File: config.mk
export PLATFORM = ihp-sg13g2
export DESIGN_NAME = pixel_arbiter_flat
export DESIGN_NICKNAME = d
export VERILOG_FILES = /design/src/rtl/pixel_arbiter_pkg.sv /design/src/rtl/pixel_arbiter_if.sv /design/src/rtl/pixel_arbiter_wq.sv /design/src/rtl/pixel_arbiter.sv /design/src/flat_wrapper.sv
export SDC_FILE = /design/constraint.sdc
export NUM_CORES = 1
export LEC_CHECK = 0
export BUFFER_PORTS_ARGS = -buffer_cell sg13g2_buf_2
export CAP_MARGIN = 20
export CORE_MARGIN = 20
export CORE_UTILIZATION = 40
export CTS_BUF_LIST = sg13g2_buf_4 sg13g2_buf_8 sg13g2_buf_16
export DETAILED_ROUTE_END_ITERATION = 8
export MAX_ROUTING_LAYER = Metal4
export PLACE_DENSITY = 0.59
export SLEW_MARGIN = 20
export SYNTH_ARGS = -nofsm -noshare
export SYNTH_HDL_FRONTEND = slang
export SYNTH_SLANG_ARGS = --single-unit
File: constraint.sdc
create_clock -name clock -period 1.3 [get_ports clock]
set_input_delay 0.13 -clock clock [delete_from_list [all_inputs] [get_ports clock]]
set_output_delay 0.13 -clock clock [all_outputs]
set_load 0.01 [all_outputs]
File: src/rtl/pixel_arbiter_pkg.sv
// Frame-buffer geometry and arbitration types shared by the pixel arbiter files.
package pixel_arbiter_pkg;
  localparam int FB_WIDTH  = 640;
  localparam int FB_HEIGHT = 480;
  localparam int PIX_COUNT = FB_WIDTH * FB_HEIGHT;
  localparam int ADDR_W    = 19;

  typedef enum logic [1:0] {
    GNT_IDLE,
    GNT_VGA,
    GNT_RD,
    GNT_WR
  } grant_e;
endpackage

File: src/rtl/pixel_arbiter_if.sv
// Bundle of the VGA, CPU and frame-buffer signals seen by the pixel arbiter.
interface pixel_arbiter_if #(
  parameter int ADDR_W = pixel_arbiter_pkg::ADDR_W
);
  // CPU handshake: a request (cpu_we or cpu_re) is taken on a rising edge only when
  // cpu_ready is high in that cycle; the requester holds it until then. Read data
  // returns later as a one-cycle cpu_rvalid pulse. VGA reads are never back-pressured.
  logic              vga_req;
  logic [ADDR_W-1:0] vga_addr;
  logic              vga_pixel;
  logic              cpu_we;
  logic              cpu_re;
  logic [ADDR_W-1:0] cpu_addr;
  logic              cpu_din;
  logic              cpu_ready;
  logic              cpu_dout;
  logic              cpu_rvalid;
  logic [ADDR_W-1:0] mem_addr;
  logic              mem_we;
  logic              mem_din;
  logic              mem_dout;

  modport slave (
    input  vga_req, vga_addr, cpu_we, cpu_re, cpu_addr, cpu_din, mem_dout,
    output vga_pixel, cpu_ready, cpu_dout, cpu_rvalid, mem_addr, mem_we, mem_din
  );

  modport master (
    output vga_req, vga_addr, cpu_we, cpu_re, cpu_addr, cpu_din, mem_dout,
    input  vga_pixel, cpu_ready, cpu_dout, cpu_rvalid, mem_addr, mem_we, mem_din
  );
endinterface

File: src/rtl/pixel_arbiter_wq.sv
// Synchronous FIFO holding CPU pixel writes until the frame buffer is free.
module pixel_wq
  import pixel_arbiter_pkg::*;
#(
  parameter int W     = 20,
  parameter int DEPTH = 4
) (
  input  logic                     clock_i,
  input  logic                     resetn_i,
  input  logic                     push_i,
  input  logic                     pop_i,
  input  logic [W-1:0]             din_i,
  output logic [W-1:0]             dout_o,
  output logic                     full_o,
  output logic                     empty_o,
  output logic [$clog2(DEPTH):0]   count_o
);
  localparam int PW = $clog2(DEPTH);
  localparam logic [PW:0] FULL_CNT = (PW+1)'(DEPTH);

  logic [W-1:0]  mem_q [DEPTH];
  logic [PW-1:0] wr_ptr_q, wr_ptr_d;
  logic [PW-1:0] rd_ptr_q, rd_ptr_d;
  logic [PW:0]   count_q, count_d;
  logic          do_push, do_pop;

  // Flags come from registered count only, so a same-cycle pop never makes room
  // for a push and a same-cycle push is never visible to the pop side.
  assign full_o  = (count_q == FULL_CNT);
  assign empty_o = (count_q == '0);
  assign count_o = count_q;
  assign dout_o  = mem_q[rd_ptr_q];
  assign do_push = push_i & ~full_o;
  assign do_pop  = pop_i & ~empty_o;

  always_comb begin
    wr_ptr_d = wr_ptr_q + PW'(do_push);
    rd_ptr_d = rd_ptr_q + PW'(do_pop);
    count_d  = count_q + (PW+1)'(do_push) - (PW+1)'(do_pop);
  end

  always_ff @(posedge clock_i) begin
    if (!resetn_i) begin
      wr_ptr_q <= '0;
      rd_ptr_q <= '0;
      count_q  <= '0;
    end else begin
      wr_ptr_q <= wr_ptr_d;
      rd_ptr_q <= rd_ptr_d;
      count_q  <= count_d;
    end
  end

  always_ff @(posedge clock_i) begin
    if (do_push) mem_q[wr_ptr_q] <= din_i;
  end
endmodule

File: src/rtl/pixel_arbiter.sv
// Shares one single-port frame buffer between the VGA scan-out and the CPU pixel port.
module pixel_arbiter
  import pixel_arbiter_pkg::*;
#(
  parameter int ADDR_W    = pixel_arbiter_pkg::ADDR_W,
  parameter int PIX_COUNT = pixel_arbiter_pkg::PIX_COUNT,
  parameter int WQ_DEPTH  = 4
) (
  input  logic           clock,
  input  logic           resetn,
  pixel_arbiter_if.slave bus
);
  localparam int WQ_W  = ADDR_W + 1;
  localparam int CNT_W = $clog2(WQ_DEPTH) + 1;
  localparam logic [ADDR_W:0] PIX_LIMIT = (ADDR_W+1)'(PIX_COUNT);

  grant_e            grant;
  logic              addr_oob, wr_acc, rd_acc;
  logic              wq_push, wq_pop, wq_full, wq_empty;
  logic [WQ_W-1:0]   wq_head;
  logic [CNT_W-1:0]  wq_count;
  logic [ADDR_W-1:0] mem_addr;
  logic              mem_we, mem_din, vga_pixel;

  logic              pend_q, pend_d;
  logic [ADDR_W-1:0] pend_addr_q, pend_addr_d;
  logic              rd_inflight_q, oob_rvalid_q, vga_inflight_q, vga_hold_q;
  logic [ADDR_W-1:0] last_addr_q;

  pixel_wq #(.W(WQ_W), .DEPTH(WQ_DEPTH)) u_wq (
    .clock_i  (clock),
    .resetn_i (resetn),
    .push_i   (wq_push),
    .pop_i    (wq_pop),
    .din_i    ({bus.cpu_addr, bus.cpu_din}),
    .dout_o   (wq_head),
    .full_o   (wq_full),
    .empty_o  (wq_empty),
    .count_o  (wq_count)
  );

  assign addr_oob = ({1'b0, bus.cpu_addr} >= PIX_LIMIT);

  // Reads wait for an empty queue so they always observe every earlier write.
  assign wr_acc = resetn & bus.cpu_we & ~wq_full;
  assign rd_acc = resetn & bus.cpu_re & ~bus.cpu_we & ~pend_q & (wq_count == '0);
  assign wq_push = wr_acc & ~addr_oob;
  assign wq_pop  = (grant == GNT_WR);

  always_comb begin
    grant = GNT_IDLE;
    if (resetn) begin
      if (bus.vga_req)    grant = GNT_VGA;
      else if (pend_q)    grant = GNT_RD;
      else if (!wq_empty) grant = GNT_WR;
    end
  end

  always_comb begin
    mem_addr = last_addr_q;
    mem_we   = 1'b0;
    mem_din  = 1'b0;
    case (grant)
      GNT_VGA: mem_addr = bus.vga_addr;
      GNT_RD:  mem_addr = pend_addr_q;
      GNT_WR: begin
        mem_addr = wq_head[WQ_W-1:1];
        mem_we   = 1'b1;
        mem_din  = wq_head[0];
      end
      default: ;
    endcase
  end

  always_comb begin
    pend_d      = pend_q;
    pend_addr_d = pend_addr_q;
    if (rd_acc && !addr_oob) begin
      pend_d      = 1'b1;
      pend_addr_d = bus.cpu_addr;
    end else if (grant == GNT_RD) begin
      pend_d = 1'b0;
    end
  end

  always_ff @(posedge clock) begin
    if (!resetn) begin
      pend_q         <= 1'b0;
      pend_addr_q    <= '0;
      rd_inflight_q  <= 1'b0;
      oob_rvalid_q   <= 1'b0;
      vga_inflight_q <= 1'b0;
      vga_hold_q     <= 1'b0;
      last_addr_q    <= '0;
    end else begin
      pend_q         <= pend_d;
      pend_addr_q    <= pend_addr_d;
      rd_inflight_q  <= (grant == GNT_RD);
      oob_rvalid_q   <= rd_acc & addr_oob;
      vga_inflight_q <= (grant == GNT_VGA);
      vga_hold_q     <= vga_pixel;
      last_addr_q    <= mem_addr;
    end
  end

  // Memory data is already one cycle late, so returns steer it straight through.
  assign vga_pixel      = vga_inflight_q ? bus.mem_dout : vga_hold_q;
  assign bus.vga_pixel  = vga_pixel;
  assign bus.cpu_ready  = wr_acc | rd_acc;
  assign bus.cpu_rvalid = resetn & (rd_inflight_q | oob_rvalid_q);
  assign bus.cpu_dout   = resetn & rd_inflight_q & bus.mem_dout;
  assign bus.mem_addr   = mem_addr;
  assign bus.mem_we     = mem_we;
  assign bus.mem_din    = mem_din;
endmodule

File: src/flat_wrapper.sv
// flat-port wrapper written by rule: the top's interface ports become plain ports
module pixel_arbiter_flat import pixel_arbiter_pkg::*;
#(
  parameter int ADDR_W    = pixel_arbiter_pkg::ADDR_W,
  parameter int PIX_COUNT = pixel_arbiter_pkg::PIX_COUNT,
  parameter int WQ_DEPTH  = 4
)
  (clock, resetn, bus_vga_req, bus_vga_addr, bus_cpu_we, bus_cpu_re, bus_cpu_addr, bus_cpu_din, bus_mem_dout, bus_vga_pixel, bus_cpu_ready, bus_cpu_dout, bus_cpu_rvalid, bus_mem_addr, bus_mem_we, bus_mem_din);
  pixel_arbiter_if #(.ADDR_W(ADDR_W)) bus_i ();
  input  logic clock;
  input  logic resetn;
  input wire logic [$bits(bus_i.vga_req)-1:0] bus_vga_req;
  input wire logic [$bits(bus_i.vga_addr)-1:0] bus_vga_addr;
  input wire logic [$bits(bus_i.cpu_we)-1:0] bus_cpu_we;
  input wire logic [$bits(bus_i.cpu_re)-1:0] bus_cpu_re;
  input wire logic [$bits(bus_i.cpu_addr)-1:0] bus_cpu_addr;
  input wire logic [$bits(bus_i.cpu_din)-1:0] bus_cpu_din;
  input wire logic [$bits(bus_i.mem_dout)-1:0] bus_mem_dout;
  output wire logic [$bits(bus_i.vga_pixel)-1:0] bus_vga_pixel;
  output wire logic [$bits(bus_i.cpu_ready)-1:0] bus_cpu_ready;
  output wire logic [$bits(bus_i.cpu_dout)-1:0] bus_cpu_dout;
  output wire logic [$bits(bus_i.cpu_rvalid)-1:0] bus_cpu_rvalid;
  output wire logic [$bits(bus_i.mem_addr)-1:0] bus_mem_addr;
  output wire logic [$bits(bus_i.mem_we)-1:0] bus_mem_we;
  output wire logic [$bits(bus_i.mem_din)-1:0] bus_mem_din;
  assign bus_i.vga_req = bus_vga_req;
  assign bus_i.vga_addr = bus_vga_addr;
  assign bus_i.cpu_we = bus_cpu_we;
  assign bus_i.cpu_re = bus_cpu_re;
  assign bus_i.cpu_addr = bus_cpu_addr;
  assign bus_i.cpu_din = bus_cpu_din;
  assign bus_i.mem_dout = bus_mem_dout;
  assign bus_vga_pixel = bus_i.vga_pixel;
  assign bus_cpu_ready = bus_i.cpu_ready;
  assign bus_cpu_dout = bus_i.cpu_dout;
  assign bus_cpu_rvalid = bus_i.cpu_rvalid;
  assign bus_mem_addr = bus_i.mem_addr;
  assign bus_mem_we = bus_i.mem_we;
  assign bus_mem_din = bus_i.mem_din;
  pixel_arbiter #(.ADDR_W(ADDR_W), .PIX_COUNT(PIX_COUNT), .WQ_DEPTH(WQ_DEPTH)) u_core (.clock(clock), .resetn(resetn), .bus(bus_i));
endmodule
==> run metrics, run 1 <==
Critical Path Sink Type output pin; FMAX between 700 and 800 MHz; period utilization 109%; routed wire length about 23000 µm; skew final 0.00484 ns; Core Region 28200 µm²; Nets slightly above 900; row count between 40 and 50; worst hold path class in -> reg; largest net degree at the start of global routing 17; power per cell area just under 800 nW/µm²; Initial Utilization between 40% and 50%; worst reg2reg startpoint u_core.u_wq.count_o[1]; Tap Count 0; post-synth cell types 35; vias in the first global route around 5.2k; status complete, but fails checks; Metal2 Usage GRT 17.4%; CP max FO 8; Synth Flop Type dfrbpq_1; fin crit period between 1 and 1.5 ns; die width between 200 and 250 µm; initial antenna violation count 0; Routed wire per std cell 26.6 µm; boundary pin count 70; Antenna diodes 0; Clk Tree Root Cell buf_8; failing checks max-fanout violations, negative setup slack; reg2reg setup slack -0.09 ns; Worst EP arrival 1.28 ns; Setup WS post-layout -0.114 ns; DRC violations left 0; Critical Path Start u_core.u_wq.count_o[1]; Seq/Total Area, Yosys 55.3%; max-slew violation count 0; vias per cell about 5.5; Startpoint Class register; hold path depth 3; Area Growth Syn to Fin 38.0%; final setup fails a little over 50; All-Layer GR Usage a little under 10%; Slew headroom roughly nine tenths; Metal4 usage 0.111%; Final Core Density about 56%; first-pass GRT wire length about 36000 µm; CTS buffer count roughly 50; WP data required around 1.2 ns; Worst-path clk slew about 0.020 ns; GRT busiest layer Metal2; DRT iter0 DRCs about 240; Chip Height 210 µm; min-delay src bus_vga_req; cell area after synthesis between 10000 and 15000 µm²; maximum VDD drop 0.00760 V; LEAKAGE 888 nW; port bufs 69; CTS Sinks 130; Max Cap Violations 0; worst-margin pin slew between 0.2 and 0.3 ns; reg2reg path depth 12; TritonCTS clock tree built; Max Root-Sink Buffers 3; die area roughly 44000 µm²; Metal3 usage 11.6%; Detail Route Antenna Nets 0; DP HPWL 16600 µm; Synthesis Warnings 1; RSZ-0062 raised after global routing true; WS Path Type reg -> out; Avg Synthesized Cell Area between 20 and 25 µm²; final setup TNS -3.04 ns; Hold Vio Cnt, Final 0; Synth Instances 533; Worst-Skew Late Latency around 0.37 ns; fraction of layout cells with a size suffix above 1 25.4%; RePlAce Congestion about 0.65; Pre-antenna DRT Iters 4; max-fanout violation count 1; total grt overflow 0; post-synthesis register bit count 130; htree depth 5; Vias around 4.8k
per-layer routing:
| metal | up-vias | wire, µm |
|---|---|---|
| Metal1 | 2549 | - |
| Metal2 | 2170 | 12700 |
| Metal3 | 73 | 10300 |
| Metal4 | 0 | 262 |
| Metal5 | - | 0 |
cell type report:
type                       count  area, µm²
multi-input combinational    352       4650
inverter                       6       32.7
sequential                   130       6380
tie                          130        943
clock buffer                  49       1500
fill                        1494      12300
timing repair buffer         205       2380
clock inverter                 2       10.9
cell usage after synthesis (all sizes together) (2+ instances only):
cell    instances  area share (%)
nand2b         18             1.4
a22oi          20             1.9
buf            44             5.5
o21ai          25             2.0
nor3            3            0.36
and3            2            0.22
and2            4            0.32
nand3b          2            0.22
inv             6            0.28
a21oi          43             3.5
mux2           84              13
mux4           20             6.6
xnor2           3            0.38
dfrbpq        130              55
nand2         101             6.4
nor2           13            0.82
a21o            4            0.44
nand3           2            0.16
power breakdown:
| part | total [mW] | switching (mW) | internal [mW] |
|---|---|---|---|
| combinational | 1.02 | 0.425 | 0.593 |
| sequential | 6.21 | 0.151 | 6.06 |
| clock | 5.12 | 1.47 | 3.65 |
repair_timing:
action,CTS,global route
resized for setup,48,65
hold buffers,14,0
setup endpoints to repair,22,108
setup buffers,46,15
pin swaps,39,27
hold endpoints to repair,61,0
per-stage QoR:
stage	power, mW	hold slack, ns	area [µm²]	instances	worst slack, ns
after floorplan	6.83	0.236	12500	662	0.156
after global placement	7.08	0.293	13100	758	-0.0744
after detailed placement	7.11	0.297	13100	758	-0.0652
after CTS	12.3	0.0111	15400	868	-0.103
after global routing	12.7	0.0200	15900	874	-0.193
final	12.3	0.0445	15900	874	-0.114
registers in the layout (all words and copies together), names as in the netlist:
register               cells
u_core.u_wq.rd_ptr_q       2
u_core.oob_rvalid_q        1
u_core.pend_q              1
u_core.vga_inflight_q      1
u_core.u_wq.mem_q         80
u_core.vga_hold_q          1
u_core.rd_inflight_q       1
u_core.pend_addr_q        19
u_core.u_wq.wr_ptr_q       2
u_core.u_wq.count_o        3
u_core.last_addr_q        19
kinds of logic after synthesis:
| kind of cell | count (synthesis) | synth area share (%) |
|---|---|---|
| flops | 130 | 55.3 |
| buf+inv | 50 | 5.83 |
| simple gates | 151 | 10.5 |
| compound gates | 93 | 7.95 |
| xor+xnor | 4 | 0.504 |
| other cells | 1 | 0.0630 |
| mux | 104 | 19.9 |
critical path, stage by stage (launching register included):
cell,delay (ns)
dfrbpq_2,0.19
nor3_2,0.14
a21o_2,0.21
buf_8,0.12
a22oi_1,0.10
nand2_1,0.07
buf_2,0.09
worst paths after layout:
| kind | to |
|---|---|
| max | bus_mem_addr[1] |
| min | u_core.pend_q |
| max reg2reg | u_core.last_addr_q[17] |
| min reg2reg | u_core.pend_addr_q[13] |
layout by cell type, fill, tap and decap left out, types with 25 or more instances in the layout:
cell type  instances
a21oi_1           30
buf_1             74
buf_2             79
buf_8             57
dfrbpq_1         124
mux2_1            82
nand2_1           72
nand2_2           29
o21ai_1           25
tiehi            130
No activity file was read; power rests on OpenSTA's default activity.
==> run 2: changes to the inputs <==
CTS_BUF_LIST = default   (was sg13g2_buf_4 sg13g2_buf_8 sg13g2_buf_16)
SETUP_SLACK_MARGIN = 0.4   (was default)
clock period = 1.6 ns   (was 1.3 ns; I/O delays follow)
==> run 2 against run 1 <==
  * The flow finishes with violations (max-fanout violations)
  * Non-clock buffer count increased by 10
  * Sequential power down 19%
  * Count of clock-buffer cells in the layout stayed put
  * Clock skew shrank 0.00058 ns
  * Die area is the same
  * Setup slack gained 0.28 ns
  * Final cell count increased by 1.1%
  * Critical path depth is 3 higher
  * Sequential share of layout area is 2.0 points lower
  * Register-to-register slack improved by 0.28 ns
  * Final area is 5.1% higher
  * Critical path type unchanged
==> run metrics, run 2 (same netlist as run 1, synthesis figures left out) <==
status complete, but fails checks; failing checks max-fanout violations; Max Root-Sink Buffers 3; WHS ~0.012 ns; total power 10.1 mW; RePlAce Congestion between 0.6 and 0.7; Vias 4865; final setup TNS 0 ns; Chip Height about 210 µm; Final Core Density 59.3%; All-Layer GR Usage approximately a tenth; total grt overflow 0; final setup fails 0; die width ~210 µm; fin crit period 1.44 ns; first-pass GRT wire length around 36000 µm; Nets slightly above 900; max-fanout violation count 1; Initial Utilization between 40% and 50%; RSZ-0062 raised after global routing true; DRT iter0 DRCs around 170; routed wire length ~24000 µm; worst hold path class in -> reg; max FFs per register 80; Pre-antenna DRT Iters 4; Slew headroom 89.9%; Detail Route Antenna Nets 0; CTS buffer count 49; most frequent cells in the layout tiehi (130), dfrbpq_1 (125), mux2_1 (82); CTS Sinks 130; Worst-path clk slew ~0.030 ns; skew final between 0.004 and 0.005 ns; Clk Tree Root Cell buf_8; DP HPWL 16400 µm; vias per cell roughly 5.5; Filler cells between 1k and 1.5k; Worst EP arrival approximately 1.3 ns; Worst-Skew Late Latency between 0.3 and 0.4 ns; WP data required around 1.4 ns; Tap Count 0; boundary pin count 70; period utilization about nine tenths; CP max FO 7; Max Cap Violations 0; DRC violations left 0; LEAKAGE between 800 and 900 nW; Top Registers u_core.u_wq.mem_q: 80 flops, u_core.last_addr_q: 19 flops, u_core.pend_addr_q: 19 flops; Hold Vio Cnt, Final 0; Core Region 28200 µm²; FMAX ~700 MHz; max-slew violation count 0; power per cell area around 610 nW/µm²; maximum VDD drop slightly above 0.009 V; port bufs 69; vias in the first global route 5239; htree depth 5; post-route insts no fill approximately 900; die area 44000 µm²; WS Path Type reg -> out; fraction of layout cells with a size suffix above 1 ~29%; Area Growth Syn to Fin 45.0%; largest net degree at the start of global routing 17; Startpoint Class register; row count 44; Routed wire per std cell roughly 27 µm; TritonCTS clock tree built; Biggest register u_core.u_wq.mem_q; placed instance count between 700 and 800; Antenna diodes 0; most common cell after layout, fill and taps aside tiehi; initial antenna violation count 0; worst-margin pin slew 0.253 ns; Critical Path Sink Type output pin
==> run 2: stage by stage <==
stage / setup WS [ns] / area, µm²
6_report: 0.165 / 16700
3_3_place_gp: 0.137 / 12900
5_1_grt: 0.0580 / 16700
4_1_cts: 0.183 / 15500
2_1_floorplan: 0.444 / 12500
3_5_place_dp: 0.147 / 12900
==> run 2: final cells by class <==
cell class / count / area (µm²) / share of cell area [%]
Sequential cell: 130 / 6380 / 38.2
Multi-Input combinational cell: 352 / 4730 / 28.3
Timing Repair Buffer: 215 / 3100 / 18.6
Clock buffer: 49 / 1500 / 9.01
Tie cell: 130 / 943 / 5.65
Inverter: 6 / 34.5 / 0.206
Clock inverter: 2 / 10.9 / 0.0652
==> run 2: path summary, 6_finish.rpt <==
path / slack, ns / to / from / depth (start not counted)
hold reg to reg: 0.30 / u_core.pend_addr_q[10] / u_core.pend_addr_q[10] / 2
hold / removal: 0.01 / u_core.pend_addr_q[4] / bus_cpu_addr[4] / 3
setup / recovery: 0.16 / bus_mem_addr[10] / u_core.u_wq.count_o[2] / 9
setup reg to reg: 0.19 / u_core.last_addr_q[12] / u_core.u_wq.count_o[2] / 15
==> run 2: what timing repair did <==
item                                   4_1_cts  5_1_grt
pin swaps                                   26       28
setup buffers                               45       28
hold buffers                                12        2
gates cloned                                 0        0
setup endpoints to repair                  128      125
gates resized for setup                     90      106
endpoints found under the hold margin       13        2
==> run 2: power by group <==
| group | internal (mW) | switching (mW) |
|---|---|---|
| Clock | 2.96 | 1.22 |
| Sequential | 4.92 | 0.126 |
| Combinational | 0.543 | 0.359 |
| Total | 8.43 | 1.70 |
==> run 2: per-layer routing <==
layer	wire (µm)	up-vias	GRT usage, %
Metal2	13000	2221	17.7
Metal5	0	-	-
Metal3	10500	73	11.6
Metal4	440	0	0.0603
Metal1	-	2571	-
==> run 2: critical path: stages (launching register included) <==
cell and delay, ns:
dfrbpq_2 0.18, nor3_2 0.11, buf_1 0.09, buf_2 0.07, nor3_2 0.04, buf_8 0.10
buf_16 0.08, nand2_2 0.04, nand2_2 0.07, buf_8 0.09
